[src/rtl/fft_pkt_pkg.sv]
// Shared types for the FFT frame packetizer.
//   pkt_state_e : framing FSM states (IDLE, RUN, STOPPING)
//   pkt_marks_t : packet markers carried alongside each sample
//   clog2       : ceil(log2(n)), never less than 1, for counter sizing
package fft_pkt_pkg;

    typedef enum logic [1:0] {
        IDLE     = 2'd0,
        RUN      = 2'd1,
        STOPPING = 2'd2
    } pkt_state_e;

    typedef struct packed {
        logic sop;
        logic eop;
    } pkt_marks_t;

    function automatic int clog2(input int value);
        int result;
        result = 0;
        for (int i = 0; i < 32; i++) begin
            if ((64'd1 << i) < 64'(value)) begin
                result = i + 1;
            end
        end
        return (result < 1) ? 1 : result;
    endfunction

endpackage

[src/rtl/fft_st_skid_buffer.sv]
// Generic 2-entry Avalon-ST register slice.
//   clk_i, srst_i         : clock, synchronous active-high reset
//   s_valid_i / s_data_i  : sink side beat
//   s_ready_o             : sink ready, registered (high while fewer than 2 entries held)
//   m_valid_o / m_data_o  : source side beat, held stable while stalled
//   m_ready_i             : source side ready
//   empty_o               : no entries held
module fft_st_skid_buffer #(
    parameter int WIDTH = 8
) (
    input  logic             clk_i,
    input  logic             srst_i,
    input  logic             s_valid_i,
    input  logic [WIDTH-1:0] s_data_i,
    output logic             s_ready_o,
    output logic             m_valid_o,
    output logic [WIDTH-1:0] m_data_o,
    input  logic             m_ready_i,
    output logic             empty_o
);

    // head_q is always the beat presented downstream; tail_q is the skid slot.
    logic [WIDTH-1:0] head_q, head_d;
    logic [WIDTH-1:0] tail_q, tail_d;
    logic [1:0]       count_q, count_d;
    logic             ready_q;
    logic             push;
    logic             pop;

    assign push      = s_valid_i & ready_q;
    assign pop       = (count_q != 2'd0) & m_ready_i;
    assign s_ready_o = ready_q;
    assign m_valid_o = (count_q != 2'd0);
    assign m_data_o  = head_q;
    assign empty_o   = (count_q == 2'd0);

    always_comb begin
        head_d  = head_q;
        tail_d  = tail_q;
        count_d = count_q;
        unique case ({push, pop})
            2'b10: begin
                if (count_q == 2'd0) begin
                    head_d = s_data_i;
                end else begin
                    tail_d = s_data_i;
                end
                count_d = count_q + 2'd1;
            end
            2'b01: begin
                head_d  = tail_q;
                count_d = count_q - 2'd1;
            end
            2'b11: begin
                // Occupancy unchanged; the incoming beat goes behind whatever remains.
                if (count_q == 2'd1) begin
                    head_d = s_data_i;
                end else begin
                    head_d = tail_q;
                    tail_d = s_data_i;
                end
            end
            default: begin
            end
        endcase
    end

    always_ff @(posedge clk_i) begin
        if (srst_i) begin
            head_q  <= '0;
            tail_q  <= '0;
            count_q <= 2'd0;
            ready_q <= 1'b0;
        end else begin
            head_q  <= head_d;
            tail_q  <= tail_d;
            count_q <= count_d;
            // Ready looks at next occupancy so it never depends on downstream ready combinationally.
            ready_q <= (count_d != 2'd2);
        end
    end

endmodule

[src/rtl/fft_frame_packetizer.sv]
// Cuts a continuous {real, imag} sample stream into FFT_LENGTH-beat
// Avalon-ST packets. Framing starts and stops only on frame boundaries.
//   clock_clk, reset_reset       : clock, synchronous active-high reset
//   asi_in_data/valid/ready      : unframed sample sink (ready registered)
//   aso_out_data/valid/sop/eop   : framed sample source
//   aso_out_ready                : downstream ready
//   frame_enable                 : level request to frame
//   busy                         : framing active or beats still buffered
//   frame_count                  : frames whose EOP has been emitted (wraps)
module fft_frame_packetizer
    import fft_pkt_pkg::*;
#(
    parameter int INPUT_SYMBOL_WIDTH = 16,
    parameter int FFT_LENGTH         = 1024
) (
    input  logic                            clock_clk,
    input  logic                            reset_reset,
    input  logic [2*INPUT_SYMBOL_WIDTH-1:0] asi_in_data,
    input  logic                            asi_in_valid,
    output logic                            asi_in_ready,
    output logic [2*INPUT_SYMBOL_WIDTH-1:0] aso_out_data,
    output logic                            aso_out_valid,
    output logic                            aso_out_startofpacket,
    output logic                            aso_out_endofpacket,
    input  logic                            aso_out_ready,
    input  logic                            frame_enable,
    output logic                            busy,
    output logic [31:0]                     frame_count
);

    localparam int DATA_WIDTH  = 2 * INPUT_SYMBOL_WIDTH;
    localparam int COUNT_WIDTH = clog2(FFT_LENGTH);
    localparam logic [COUNT_WIDTH-1:0] LAST_IDX = COUNT_WIDTH'(FFT_LENGTH - 1);

    typedef struct packed {
        logic [DATA_WIDTH-1:0] data;
        pkt_marks_t            marks;
    } pkt_beat_t;

    localparam int BEAT_WIDTH = $bits(pkt_beat_t);

    pkt_state_e             state_q, state_d;
    logic [COUNT_WIDTH-1:0] cnt_q, cnt_d;
    logic                   idle_q;
    logic [31:0]            frame_count_q;

    logic      framed;
    logic      skid_s_valid;
    logic      skid_s_ready;
    logic      skid_m_valid;
    logic      skid_empty;
    logic      push;
    logic      is_last;
    logic      emit_eop;
    pkt_beat_t in_beat;
    pkt_beat_t out_beat;

    // In IDLE the source is never stalled; its beats are simply dropped.
    assign asi_in_ready = idle_q | skid_s_ready;
    assign framed       = (state_q != IDLE);
    assign skid_s_valid = asi_in_valid & framed;
    assign push         = skid_s_valid & skid_s_ready;
    assign is_last      = (cnt_q == LAST_IDX);

    assign in_beat.data      = asi_in_data;
    assign in_beat.marks.sop = (cnt_q == '0);
    assign in_beat.marks.eop = is_last;

    always_comb begin
        state_d = state_q;
        cnt_d   = cnt_q;
        if (push) begin
            cnt_d = is_last ? '0 : cnt_q + COUNT_WIDTH'(1);
        end
        unique case (state_q)
            IDLE: begin
                if (frame_enable) begin
                    state_d = RUN;
                end
            end
            RUN: begin
                // An EOP taken in the same cycle enable drops already ends the frame.
                if (!frame_enable) begin
                    state_d = (push && is_last) ? IDLE : STOPPING;
                end
            end
            STOPPING: begin
                // Re-enable wins over EOP so framing continues back-to-back.
                if (frame_enable) begin
                    state_d = RUN;
                end else if (push && is_last) begin
                    state_d = IDLE;
                end
            end
            default: begin
                state_d = IDLE;
            end
        endcase
    end

    assign emit_eop = skid_m_valid & aso_out_ready & out_beat.marks.eop;

    always_ff @(posedge clock_clk) begin
        if (reset_reset) begin
            state_q       <= IDLE;
            cnt_q         <= '0;
            idle_q        <= 1'b0;
            frame_count_q <= 32'd0;
        end else begin
            state_q <= state_d;
            cnt_q   <= cnt_d;
            idle_q  <= (state_d == IDLE);
            if (emit_eop) begin
                frame_count_q <= frame_count_q + 32'd1;
            end
        end
    end

    fft_st_skid_buffer #(
        .WIDTH(BEAT_WIDTH)
    ) u_skid (
        .clk_i    (clock_clk),
        .srst_i   (reset_reset),
        .s_valid_i(skid_s_valid),
        .s_data_i (in_beat),
        .s_ready_o(skid_s_ready),
        .m_valid_o(skid_m_valid),
        .m_data_o (out_beat),
        .m_ready_i(aso_out_ready),
        .empty_o  (skid_empty)
    );

    assign aso_out_data          = out_beat.data;
    assign aso_out_valid         = skid_m_valid;
    assign aso_out_startofpacket = skid_m_valid & out_beat.marks.sop;
    assign aso_out_endofpacket   = skid_m_valid & out_beat.marks.eop;
    assign busy                  = framed | ~skid_empty;
    assign frame_count           = frame_count_q;

endmodule

[config.mk]
export PLATFORM = asap7
export DESIGN_NAME = fft_frame_packetizer
export DESIGN_NICKNAME = d
export VERILOG_FILES = /design/src/rtl/fft_pkt_pkg.sv /design/src/rtl/fft_st_skid_buffer.sv /design/src/rtl/fft_frame_packetizer.sv
export SDC_FILE = /design/constraint.sdc
export NUM_CORES = 1
export LEC_CHECK = 0
export BUFFER_PORTS_ARGS = -buffer_cell BUFx4_ASAP7_75t_R
export CORE_UTILIZATION = 51
export CORNER = BC
export CTS_CLUSTER_DIAMETER = 50
export DETAILED_ROUTE_END_ITERATION = 10
export PLACE_DENSITY = 0.75
export SYNTH_ARGS = -nofsm -noshare
export SYNTH_HDL_FRONTEND = slang
export SYNTH_SLANG_ARGS = --single-unit
[constraint.sdc]
# times in ps, capacitances in fF
create_clock -name clock_clk -period 199 [get_ports clock_clk]
set_input_delay 0 -clock clock_clk [delete_from_list [all_inputs] [get_ports clock_clk]]
set_output_delay 0 -clock clock_clk [all_outputs]
set_load 1 [all_outputs]
==> key figures, run 1 <==
CTS
  • Worst skew pair latency: 63 ps
  • Clock tree from TritonCTS: built
  • Total CTS buffers: 17
  • Reg clk slew, reported paths: 11 ps
  • Master cell of the clock root buffer: BUFx4
  • CTS H-tree lvls: 4
  • Number of sinks handled by clock tree synthesis: 116
  • Number of buffers on the longest clock path: 2

Route
  • Remaining number of nets flagged by the antenna check after routing: 0
  • Average wire per standard cell: around 1.7 um
  • DRC violation total after the first TritonRoute iteration: ~110
  • Via count: 6202
  • Residual DRC count: 0
  • Via-to-Cell Ratio: 6.394
  • Total length of routed wires: 1.635 mm
  • Detailed Routing Iterations Pass 1: 4

Run status
  • Status: complete, but fails checks
  • Violated checks: negative setup slack

Finish
  • Area grow syn2layout: 39.40%
  • Number of nets in the layout: 904
  • Share of post-route cells with drive strength above 1: roughly 54%
  • Core utilization of the finished layout: 72.71%
  • Count of filler cells inserted in the layout: 636
  • N_diodes: 0

STA
  • Final Max Tran Viols: 0
  • Final Setup Violations: 3
  • Worst clock skew: 5.296 ps
  • Share of the cycle needed by the critical path after routing: 100.7%
  • Slew at the pin closest to its max-slew limit: 70.38 ps
  • RSZ-0062 raised after global routing: true
  • Tightest slew margin relative to the limit: around four fifths
  • Final critical-path setup slack: -1.369 ps
  • Peak Freq: 4991 MHz
  • Final Critical Period: 200.4 ps
  • Number of hold-slack violations in the final timing report: 0

Yosys
  • Portion of the post-synthesis area used by sequential elements: 43.16%
  • Post-Syn Area per Cell: 0.1278 um^2
  • Most used flip-flop cell after synthesis: DFFHQNx1
  • Most used standard cells in the synthesized netlist: DFFHQNx1, INVx1, NAND2x1, BUFx2, OR2x2
  • Synth Warn #: 1
  • Most instantiated library cell after synthesis: DFFHQNx1
  • Area of the mapped netlist: 78.37 um^2
  • Count of different cell masters after synthesis: 27
  • Post-synthesis cell count: 613
  • Synthesized net count: 650
  • Leading area contributor after synthesis: DFFHQNx1
  • Number of storage elements in the synthesis netlist: 116
  • Fraction of synthesis flops using an asynchronous set or reset pin: 0%
  • Area share of the largest cell type after synthesis: 43.16%
  • Cell types with the largest area share after synthesis: DFFHQNx1, NAND2x1, BUFx2

Worst setup path
  • Crit path capture type: flip-flop
  • Critical Path Fanout Max: 11
  • Delay contributed by the slowest stage of the critical path: ~40 ps
  • Crit path cell chain: OR4x2 -> OR5x1 -> OR3x1 -> BUFx6f -> OR3x1 -> AOI21x1
  • Required time reported for the critical path endpoint: 248 ps
  • Critical path's most frequent cell: OR3x1
  • Critical-path cell with the highest stage delay: OR5x1
  • Critical path startpoint category: flip-flop
  • CP Data Arrival Time: between 200 and 250 ps
  • Setup Crit Path Kind: reg2reg

Power
  • Max IR drop VDD: 8.710 mV
  • Leakage: between 0.08 and 0.09 uW
  • Pwr/cell area: between 20000 and 25000 nW/um^2
  • Design Power: 2362 uW

Floorplanning
  • Std-Cell Core Area: 150.2 um^2
  • Ports placed on the boundary: 106
  • Die Height: approximately 14 um
  • Floorplan die width: 14.40 um
  • Core Rows: 45
  • Total die area: between 200 and 250 um^2
  • Initial cell density of the core: 52.16%

Placed design
  • Post-Place Setup Slack: -1.330 ps
  • DP HPWL: approximately 1.1 mm
  • Count of port buffers added during placement: roughly 110
  • Final GP Congestion: 0.5295

Global route
  • Gr ovfl total: 0
  • Vias in the first global route: 6058
  • Global-route total usage across every layer: 9.855%
  • Global-route wire length before repair: 2.724 mm
  • Pin count of the biggest net entering global routing: 55

Hold path
  • Worst min-delay path category: in2reg

Flow run
  • Maximum capacitance violations: 0
## repair_timing
action / 4_1_cts / 5_1_grt
setup buffers: 4 / 1
gates resized for setup: 0 / 7
hold buffers: 135 / 1
setup endpoints to repair: 2 / 23
hold endpoints to repair: 75 / 1
cloned: 0 / 1
pin swaps: 1 / 5
## cell type report
type                            instances  area, um^2  share of cell area [%]
Clock buffer                           26       5.934                   5.432
Clock inverter                          6      0.4957                  0.4538
Inverter                               77       3.383                   3.096
Multi-Input combinational cell        351       36.11                   33.06
Sequential cell                       116       33.83                   30.96
Tap cell                               90       2.624                   2.402
Timing Repair Buffer                  304       26.87                   24.60
## metrics by stage
step           hold slack, ps  area, um^2  instances  setup TNS (ps)
2_1_floorplan         -0.5375       78.56        613          -57.90
5_1_grt                0.6123       109.2        970          -78.07
3_5_place_dp            19.81       92.13        796          -3.271
4_1_cts              0.003615       108.8        967               0
3_3_place_gp            18.83       92.13        796               0
6_report                1.686       109.2        970          -1.715
## report_power, final
part | internal (uW) | total [uW] | switching [uW]
clock | 861 | 1260 | 403
combinational | 117 | 189 | 71.9
sequential | 902 | 908 | 5.93
## cells by family (layout without fill, tap and decap cells)
| family | count (synthesis) | count (layout) | share of synthesized area, % |
|---|---|---|---|
| compound gates | 106 | 106 | 15.53 |
| xor+xnor | 24 | 24 | 4.930 |
| buf+inv | 146 | 413 | 10.94 |
| flops | 116 | 116 | 43.16 |
| simple gates | 221 | 221 | 25.43 |
## registers in the layout (all words and copies together) (netlist names)
| signal | count |
|---|---|
| cnt_q | 10 |
| frame_count | 32 |
| idle_q | 1 |
| state_q | 2 |
| u_skid.count_q | 2 |
| u_skid.m_data_o | 34 |
| u_skid.s_ready_o | 1 |
| u_skid.tail_q | 34 |
## critical path, delay by kind of cell (launching register included)
family	cells	cell delay, ps
buffers and inverters	1	17
flip-flops	1	38
AO/OA/AOI/OAI	1	10
AND/OR/NAND/NOR	4	122
## path summary, 6_finish.rpt
path / from / to / slack [ps] / cells after the start
max: frame_count[13] / frame_count[25] / -1 / 6
min: asi_in_data[17] / u_skid.m_data_o[19] / 2 / 5
max reg2reg: frame_count[13] / frame_count[25] / -1 / 6
min reg2reg: u_skid.m_data_o[20] / u_skid.m_data_o[20] / 44 / 2
## layer usage
metal	routed length [um]	share of wire, %	GRT usage, %
M7	0	0	0
M6	0	0	0
M5	55	3.4	3.257
M4	151	9.2	3.259
M3	806	49	19.61
M2	621	38	21.94
## layout by cell type (no fill, tap or decap), types with 3 or more instances in the layout
master / n
AND2x2: 28
AND3x1: 13
AND4x1: 3
AO21x1: 5
AO32x1: 32
AOI21x1: 7
BUFx10: 16
BUFx2: 136
BUFx24: 4
BUFx3: 52
BUFx4: 106
BUFx4f: 4
BUFx6f: 9
DFFHQNx1: 116
INVx1: 76
INVx3: 4
NAND2x1: 74
NOR2x1: 10
OA211x2: 38
OA21x2: 4
OAI21x1: 15
OR2x2: 41
OR3x1: 20
OR4x1: 19
OR5x1: 8
XNOR2x2: 16
XOR2x2: 7
No activity file was read; power rests on OpenSTA's default activity.
==> run 2, diff against run 1 <==
SYNTH_HIERARCHICAL = 1   (was not set)
SYNTH_MINIMUM_KEEP_SIZE = 0   (was not set)
==> key figures, run 2 <==
CTS
  • Reg clk slew, reported paths: 11 ps
  • Total CTS buffers: 17
  • CTS H-tree lvls: 4
  • Master cell of the clock root buffer: BUFx4
  • Number of buffers on the longest clock path: 2
  • Clock tree from TritonCTS: built
  • Number of sinks handled by clock tree synthesis: 116
  • Worst skew pair latency: roughly 61 ps

STA
  • Peak Freq: 4852 MHz
  • Number of hold-slack violations in the final timing report: 0
  • Final Setup Violations: 11
  • Final Max Tran Viols: 0
  • Slew at the pin closest to its max-slew limit: 53.65 ps
  • Tightest slew margin relative to the limit: 83.24%
  • Final critical-path setup slack: -7.083 ps
  • Worst clock skew: 3.539 ps
  • Worst hold margin: 0.7442 ps
  • Final Critical Period: 206.1 ps
  • Share of the cycle needed by the critical path after routing: 103.6%
  • RSZ-0062 raised after global routing: true

Worst setup path
  • Required time reported for the critical path endpoint: 251 ps
  • Delay contributed by the slowest stage of the critical path: 44 ps
  • Critical path startpoint category: flip-flop
  • Worst Reg2Reg Path Length in Cells: 6
  • Crit path capture type: flip-flop
  • Critical-path cell with the highest stage delay: DFFHQNx1
  • Crit path cell chain: BUFx3 -> OA21x2 -> OR3x2 -> BUFx10 -> NAND2x1 -> OA211x2
  • Critical Path Fanout Max: 30
  • Setup Crit Path Kind: reg2reg
  • CP Data Arrival Time: roughly 260 ps

Route
  • Via count: around 6500
  • Via-to-Cell Ratio: between 6 and 7
  • DRC violation total after the first TritonRoute iteration: 154
  • Remaining number of nets flagged by the antenna check after routing: 0
  • Detailed Routing Iterations Pass 1: 5
  • Residual DRC count: 0
  • Average wire per standard cell: around 1.8 um
  • Total length of routed wires: between 1.5 and 2 mm

Flow run
  • Maximum capacitance violations: 0

Yosys
  • Most instantiated library cell after synthesis: DFFHQNx1
  • Most used standard cells in the synthesized netlist: DFFHQNx1, INVx1, OR3x1, NAND2x1, OAI21x1
  • Cell types with the largest area share after synthesis: DFFHQNx1, OR3x1, OAI21x1
  • Most used flip-flop cell after synthesis: DFFHQNx1
  • Post-synthesis cell count: 600
  • Area of the mapped netlist: 80.07 um^2
  • Number of storage elements in the synthesis netlist: about 120
  • Count of different cell masters after synthesis: 36
  • Synth Warn #: 33
  • Fraction of synthesis flops using an asynchronous set or reset pin: 0%
  • Area share of the largest cell type after synthesis: 42.24%
  • Portion of the post-synthesis area used by sequential elements: 42.24%
  • Post-Syn Area per Cell: between 0.1 and 0.15 um^2
  • Synthesized net count: 637
  • Leading area contributor after synthesis: DFFHQNx1

Run status
  • Status: complete, but fails checks
  • Violated checks: negative setup slack

Floorplanning
  • Total die area: 211.1 um^2
  • Floorplan die width: about 15 um
  • Core Rows: 46
  • Std-Cell Core Area: around 150 um^2
  • Ports placed on the boundary: between 100 and 150
  • Die Height: 14.53 um
  • Initial cell density of the core: about half

Placed design
  • Placed cells: 802
  • DP Area: 94.45 um^2
  • Count of port buffers added during placement: 105
  • DP HPWL: 1.104 mm
  • Final GP Congestion: roughly 0.55

Global route
  • Global-route wire length before repair: 2.731 mm
  • Vias in the first global route: 6188
  • Gr ovfl total: 0
  • Pin count of the biggest net entering global routing: 34
  • Global-route total usage across every layer: 9.821%

Finish
  • Top library cells by usage in the layout, fill and taps aside: DFFHQNx1, BUFx2, BUFx4, INVx1, OR3x1
  • N_diodes: 0
  • Share of post-route cells with drive strength above 1: 49.31%
  • Area grow syn2layout: 38.91%
  • Commonest non-fill, non-tap cell in the layout: DFFHQNx1
  • Count of filler cells inserted in the layout: 700
  • Area of all placed cells without fillers: approximately 110 um^2
  • Reg area: 33.84 um^2
  • Final Instance Count excl. Fillers: 960
  • Number of nets in the layout: roughly 900
  • Area of combinational cells with multiple inputs: 38.90 um^2

Power
  • Max IR drop VDD: about 6.9 mV
  • Leakage: about 0.085 uW
  • Pwr/cell area: 20920 nW/um^2
  • Design Power: 2327 uW

Hold path
  • Worst Hold Depth: 6
  • Worst min-delay path category: in2reg
-- run 2: cell types whose count changed in the layout (fill, tap and decap cells not counted), sizes merged, moves of 4 or more --
| cell | before | now |
|---|---|---|
| NAND2 | 75 | 47 |
| NOR2 | 10 | 6 |
| OR3 | 22 | 61 |
| XNOR2 | 17 | 25 |
| AND3 | 13 | 17 |
| OAI21 | 15 | 42 |
| AOI21 | 7 | 3 |
| BUF | 330 | 311 |
| OR2 | 41 | 11 |
| XOR2 | 7 | 2 |
| OR4 | 21 | 16 |
| AO21 | 7 | 3 |
-- run 2: layer usage --
metal  track usage (%)  wire length, um  part of all wire (%)
M2               20.76              616                    36
M3               20.34              878                    51
M4               3.493              182                    11
M5               3.132               55                   3.2
M6                   0                0                     0
M7                   0                0                     0
-- run 2: worst max-delay path, delay by kind of cell (launching register included) --
| family | cells | cell delay [ps] |
|---|---|---|
| DFF | 1 | 44 |
| AOI/OAI and AO/OA | 2 | 41 |
| buffers and inverters | 2 | 46 |
| and+or+nand+nor | 2 | 48 |
-- run 2: logic make-up (layout without fill, tap and decap cells) --
| group | after synthesis | count (layout) | synth area share (%) |
|---|---|---|---|
| simple gates | 206 | 206 | 24.13 |
| buf+inv | 124 | 392 | 9.359 |
| xor+xnor | 27 | 27 | 5.572 |
| compound gates | 127 | 127 | 18.70 |
| flops | 116 | 116 | 42.24 |
-- run 2: final cells by class --
class	instances	area share [%]
clock inverter	2	0.1311
timing repair buffer	281	23.44
clock buffer	30	5.492
inverter	79	3.133
multi-input combinational	360	34.97
sequential	116	30.42
tap	92	2.412
-- run 2: final timing paths --
check	startpoint	endpoint	slack, ps
max	u_skid/count_q[0]	u_skid/tail_q[11]	-7
min	asi_in_valid	cnt_q[4]	0.7
max reg2reg	u_skid/count_q[0]	u_skid/tail_q[11]	-7
min reg2reg	u_skid/m_data_o[12]	u_skid/m_data_o[12]	44
-- run 2: where the power goes --
| group | total, uW | internal, uW | switching [uW] |
|---|---|---|---|
| clock | 1230 | 852 | 379 |
| combinational | 189 | 114 | 75.3 |
| sequential | 907 | 901 | 5.43 |
-- run 2: timing repair --
action / CTS / global route
cloned: 0 / 4
endpoints found under the hold margin: 86 / 0
pin swaps: 2 / 10
setup endpoints to repair: 2 / 50
gates resized for setup: 0 / 24
setup buffers: 0 / 10
hold buffers: 112 / 0
-- run 2: metrics by stage --
stage | worst slack (ps) | TNS (ps) | utilization (%)
floorplan | -5.683 | -20.06 | -
global placement | -2.444 | -3.559 | 60.96
finish | -7.083 | -30.58 | 71.80
CTS | 0.06739 | 0 | 70.27
global route | -4.210 | -36.73 | 71.80
detailed placement | -4.105 | -10.27 | 60.96
==> run 3, diff against run 2 <==
==> constraint.sdc (replaced) <==
# times in ps, capacitances in fF
create_clock -name clock_clk -period 199 [get_ports clock_clk]
set_input_delay 9.95 -clock clock_clk [delete_from_list [all_inputs] [get_ports clock_clk]]
set_output_delay 9.95 -clock clock_clk [all_outputs]
set_load 1 [all_outputs]
==> key figures, run 3 (same netlist as run 2, synthesis figures left out) <==
Global route
  • Vias in the first global route: between 6000 and 7000
  • Gr ovfl total: 0
  • Global-route total usage across every layer: 9.891%
  • Pin count of the biggest net entering global routing: 34
  • Global-route wire length before repair: about 2.8 mm

STA
  • Tightest slew margin relative to the limit: 81.38%
  • Final Setup Violations: 1
  • Setup_tns: -0.04927 ps
  • RSZ-0062 raised after global routing: true
  • Slew at the pin closest to its max-slew limit: 59.58 ps
  • Final Critical Period: 199.0 ps
  • Peak Freq: 5024 MHz
  • Share of the cycle needed by the critical path after routing: 100.0%
  • Worst clock skew: 4.266 ps
  • Final critical-path setup slack: -0.04927 ps
  • Final Max Tran Viols: 0
  • Number of hold-slack violations in the final timing report: 0

Power
  • Net switching power of the design: 482.0 uW
  • Proportion of power drawn by flip-flops and latches: 37.6%
  • Pint: between 1500 and 2000 uW
  • Leakage: just over 0.08 uW
  • Max IR drop VDD: 6.996 mV
  • Clock power frac: between 50% and 60%
  • Switching power as a share of total power: 20.01%
  • Pwr/cell area: 21870 nW/um^2
  • Share of total power in combinational logic: 7.8%

Floorplanning
  • Die Height: 14.53 um
  • Ports placed on the boundary: 106
  • Std-Cell Core Area: about 150 um^2
  • Floorplan die width: 14.53 um
  • Core Rows: 46
  • Initial cell density of the core: ~52%
  • Total die area: 211.1 um^2

CTS
  • Total CTS buffers: 17
  • CTS H-tree lvls: 4
  • Clock tree from TritonCTS: built
  • Number of buffers on the longest clock path: 2
  • Reg clk slew, reported paths: between 10 and 15 ps
  • Worst skew pair latency: 62 ps
  • Number of sinks handled by clock tree synthesis: 116
  • Master cell of the clock root buffer: BUFx4

Worst setup path
  • Delay contributed by the slowest stage of the critical path: 42 ps
  • CP Data Arrival Time: approximately 250 ps
  • Critical path startpoint category: flip-flop
  • Critical Path Fanout Max: 6
  • Crit path cell chain: NAND2x1 -> AND2x4 -> INVx2 -> OA211x2 -> BUFx6f -> BUFx12f -> OR3x1 -> AO32x1
  • Setup Crit Path Kind: reg2reg
  • Required time reported for the critical path endpoint: 255 ps
  • Critical-path cell with the highest stage delay: DFFHQNx1
  • Crit path capture type: flip-flop

Placed design
  • DP Area: 94.13 um^2
  • DP HPWL: 1.093 mm
  • Count of port buffers added during placement: 105
  • Final GP Congestion: about 0.57

Finish
  • Commonest non-fill, non-tap cell in the layout: DFFHQNx1
  • Area of all placed cells without fillers: 110.1 um^2
  • Count of filler cells inserted in the layout: 719
  • Core utilization of the finished layout: 71.08%
  • Number of nets in the layout: 877
  • Share of post-route cells with drive strength above 1: 48.30%
  • N_diodes: 0
  • Area grow syn2layout: 37.53%
  • Top library cells by usage in the layout, fill and taps aside: DFFHQNx1, BUFx2, BUFx4, INVx1, OR3x1

Route
  • DRC violation total after the first TritonRoute iteration: between 100 and 150
  • Total length of routed M4 wires: 165 um
  • Residual DRC count: 0
  • Via count: 6284
  • Via-to-Cell Ratio: between 6 and 7
  • WL M3: roughly 850 um
  • Total length of routed wires: roughly 1.7 mm
  • M2 WL: 608 um
  • Detailed Routing Iterations Pass 1: 4
  • Remaining number of nets flagged by the antenna check after routing: 0
  • Top layer used by detailed routing: M5
  • Average wire per standard cell: 1.792 um

Hold path
  • Worst min-delay path category: in2reg

Run status
  • Violated checks: negative setup slack
  • Status: complete, but fails checks

Flow run
  • Maximum capacitance violations: 0
[run 3: final timing paths]
| check | startpoint | to | slack [ps] | depth (start not counted) |
|---|---|---|---|---|
| min reg2reg | u_skid/m_data_o[1] | u_skid/m_data_o[1] | 43 | 2 |
| max | state_q[0] | u_skid/m_data_o[24] | -0.05 | 8 |
| max reg2reg | state_q[0] | u_skid/m_data_o[24] | -0.05 | 8 |
| min | asi_in_data[25] | u_skid/m_data_o[27] | 5 | 5 |
[run 3: critical path, delay by kind of cell, from the launching register on]
| kind | cells | cell delay [ps] |
|---|---|---|
| flops | 1 | 42 |
| simple gates | 3 | 56 |
| buf+inv | 3 | 38 |
| compound gates | 2 | 54 |
[run 3: layer usage]
layer / vias to the layer above / track usage (%)
M1: 2543 / -
M2: 3300 / 21.37
M3: 367 / 19.91
M4: 74 / 3.474
M5: 0 / 3.446
M6: 0 / 0
M7: - / 0
[run 3: final cells by class]
| type | instances | area [um^2] | area share (%) |
|---|---|---|---|
| Tap cell | 92 | 2.683 | 2.436 |
| Clock inverter | 5 | 0.4228 | 0.3840 |
| Sequential cell | 116 | 33.84 | 30.73 |
| Clock buffer | 27 | 6.284 | 5.706 |
| Timing Repair Buffer | 265 | 24.38 | 22.14 |
| Inverter | 79 | 3.499 | 3.178 |
| Multi-Input combinational cell | 361 | 39.02 | 35.43 |
[run 3: what timing repair did]
item / in CTS / in global routing
hold buffers: 107 / 0
gates cloned: 1 / 2
gates resized for setup: 0 / 17
endpoints found under the hold margin: 79 / 0
pin swaps: 1 / 7
setup endpoints to repair: 4 / 45
setup buffers: 0 / 4
[run 3: power by group through the flow]
stage / logic, uW / registers, uW / clock network (uW)
floorplan: 78.4 / 932 / 0
CTS: 181 / 907 / 1320
global placement: 138 / 933 / 0
global route: 195 / 906 / 1360
detailed placement: 139 / 933 / 0
finish: 187 / 906 / 1320
[run 3: stage by stage]
step | setup slack [ps] | hold WS (ps) | total power, uW | std cells
floorplan | -5.683 | 9.412 | 1011 | 600
global placement | -6.447 | 28.68 | 1071 | 799
detailed placement | -8.347 | 29.55 | 1072 | 799
CTS | 1.641 | 4.254 | 2411 | 939
global route | -4.091 | 2.422 | 2458 | 945
finish | -0.04927 | 5.388 | 2409 | 945
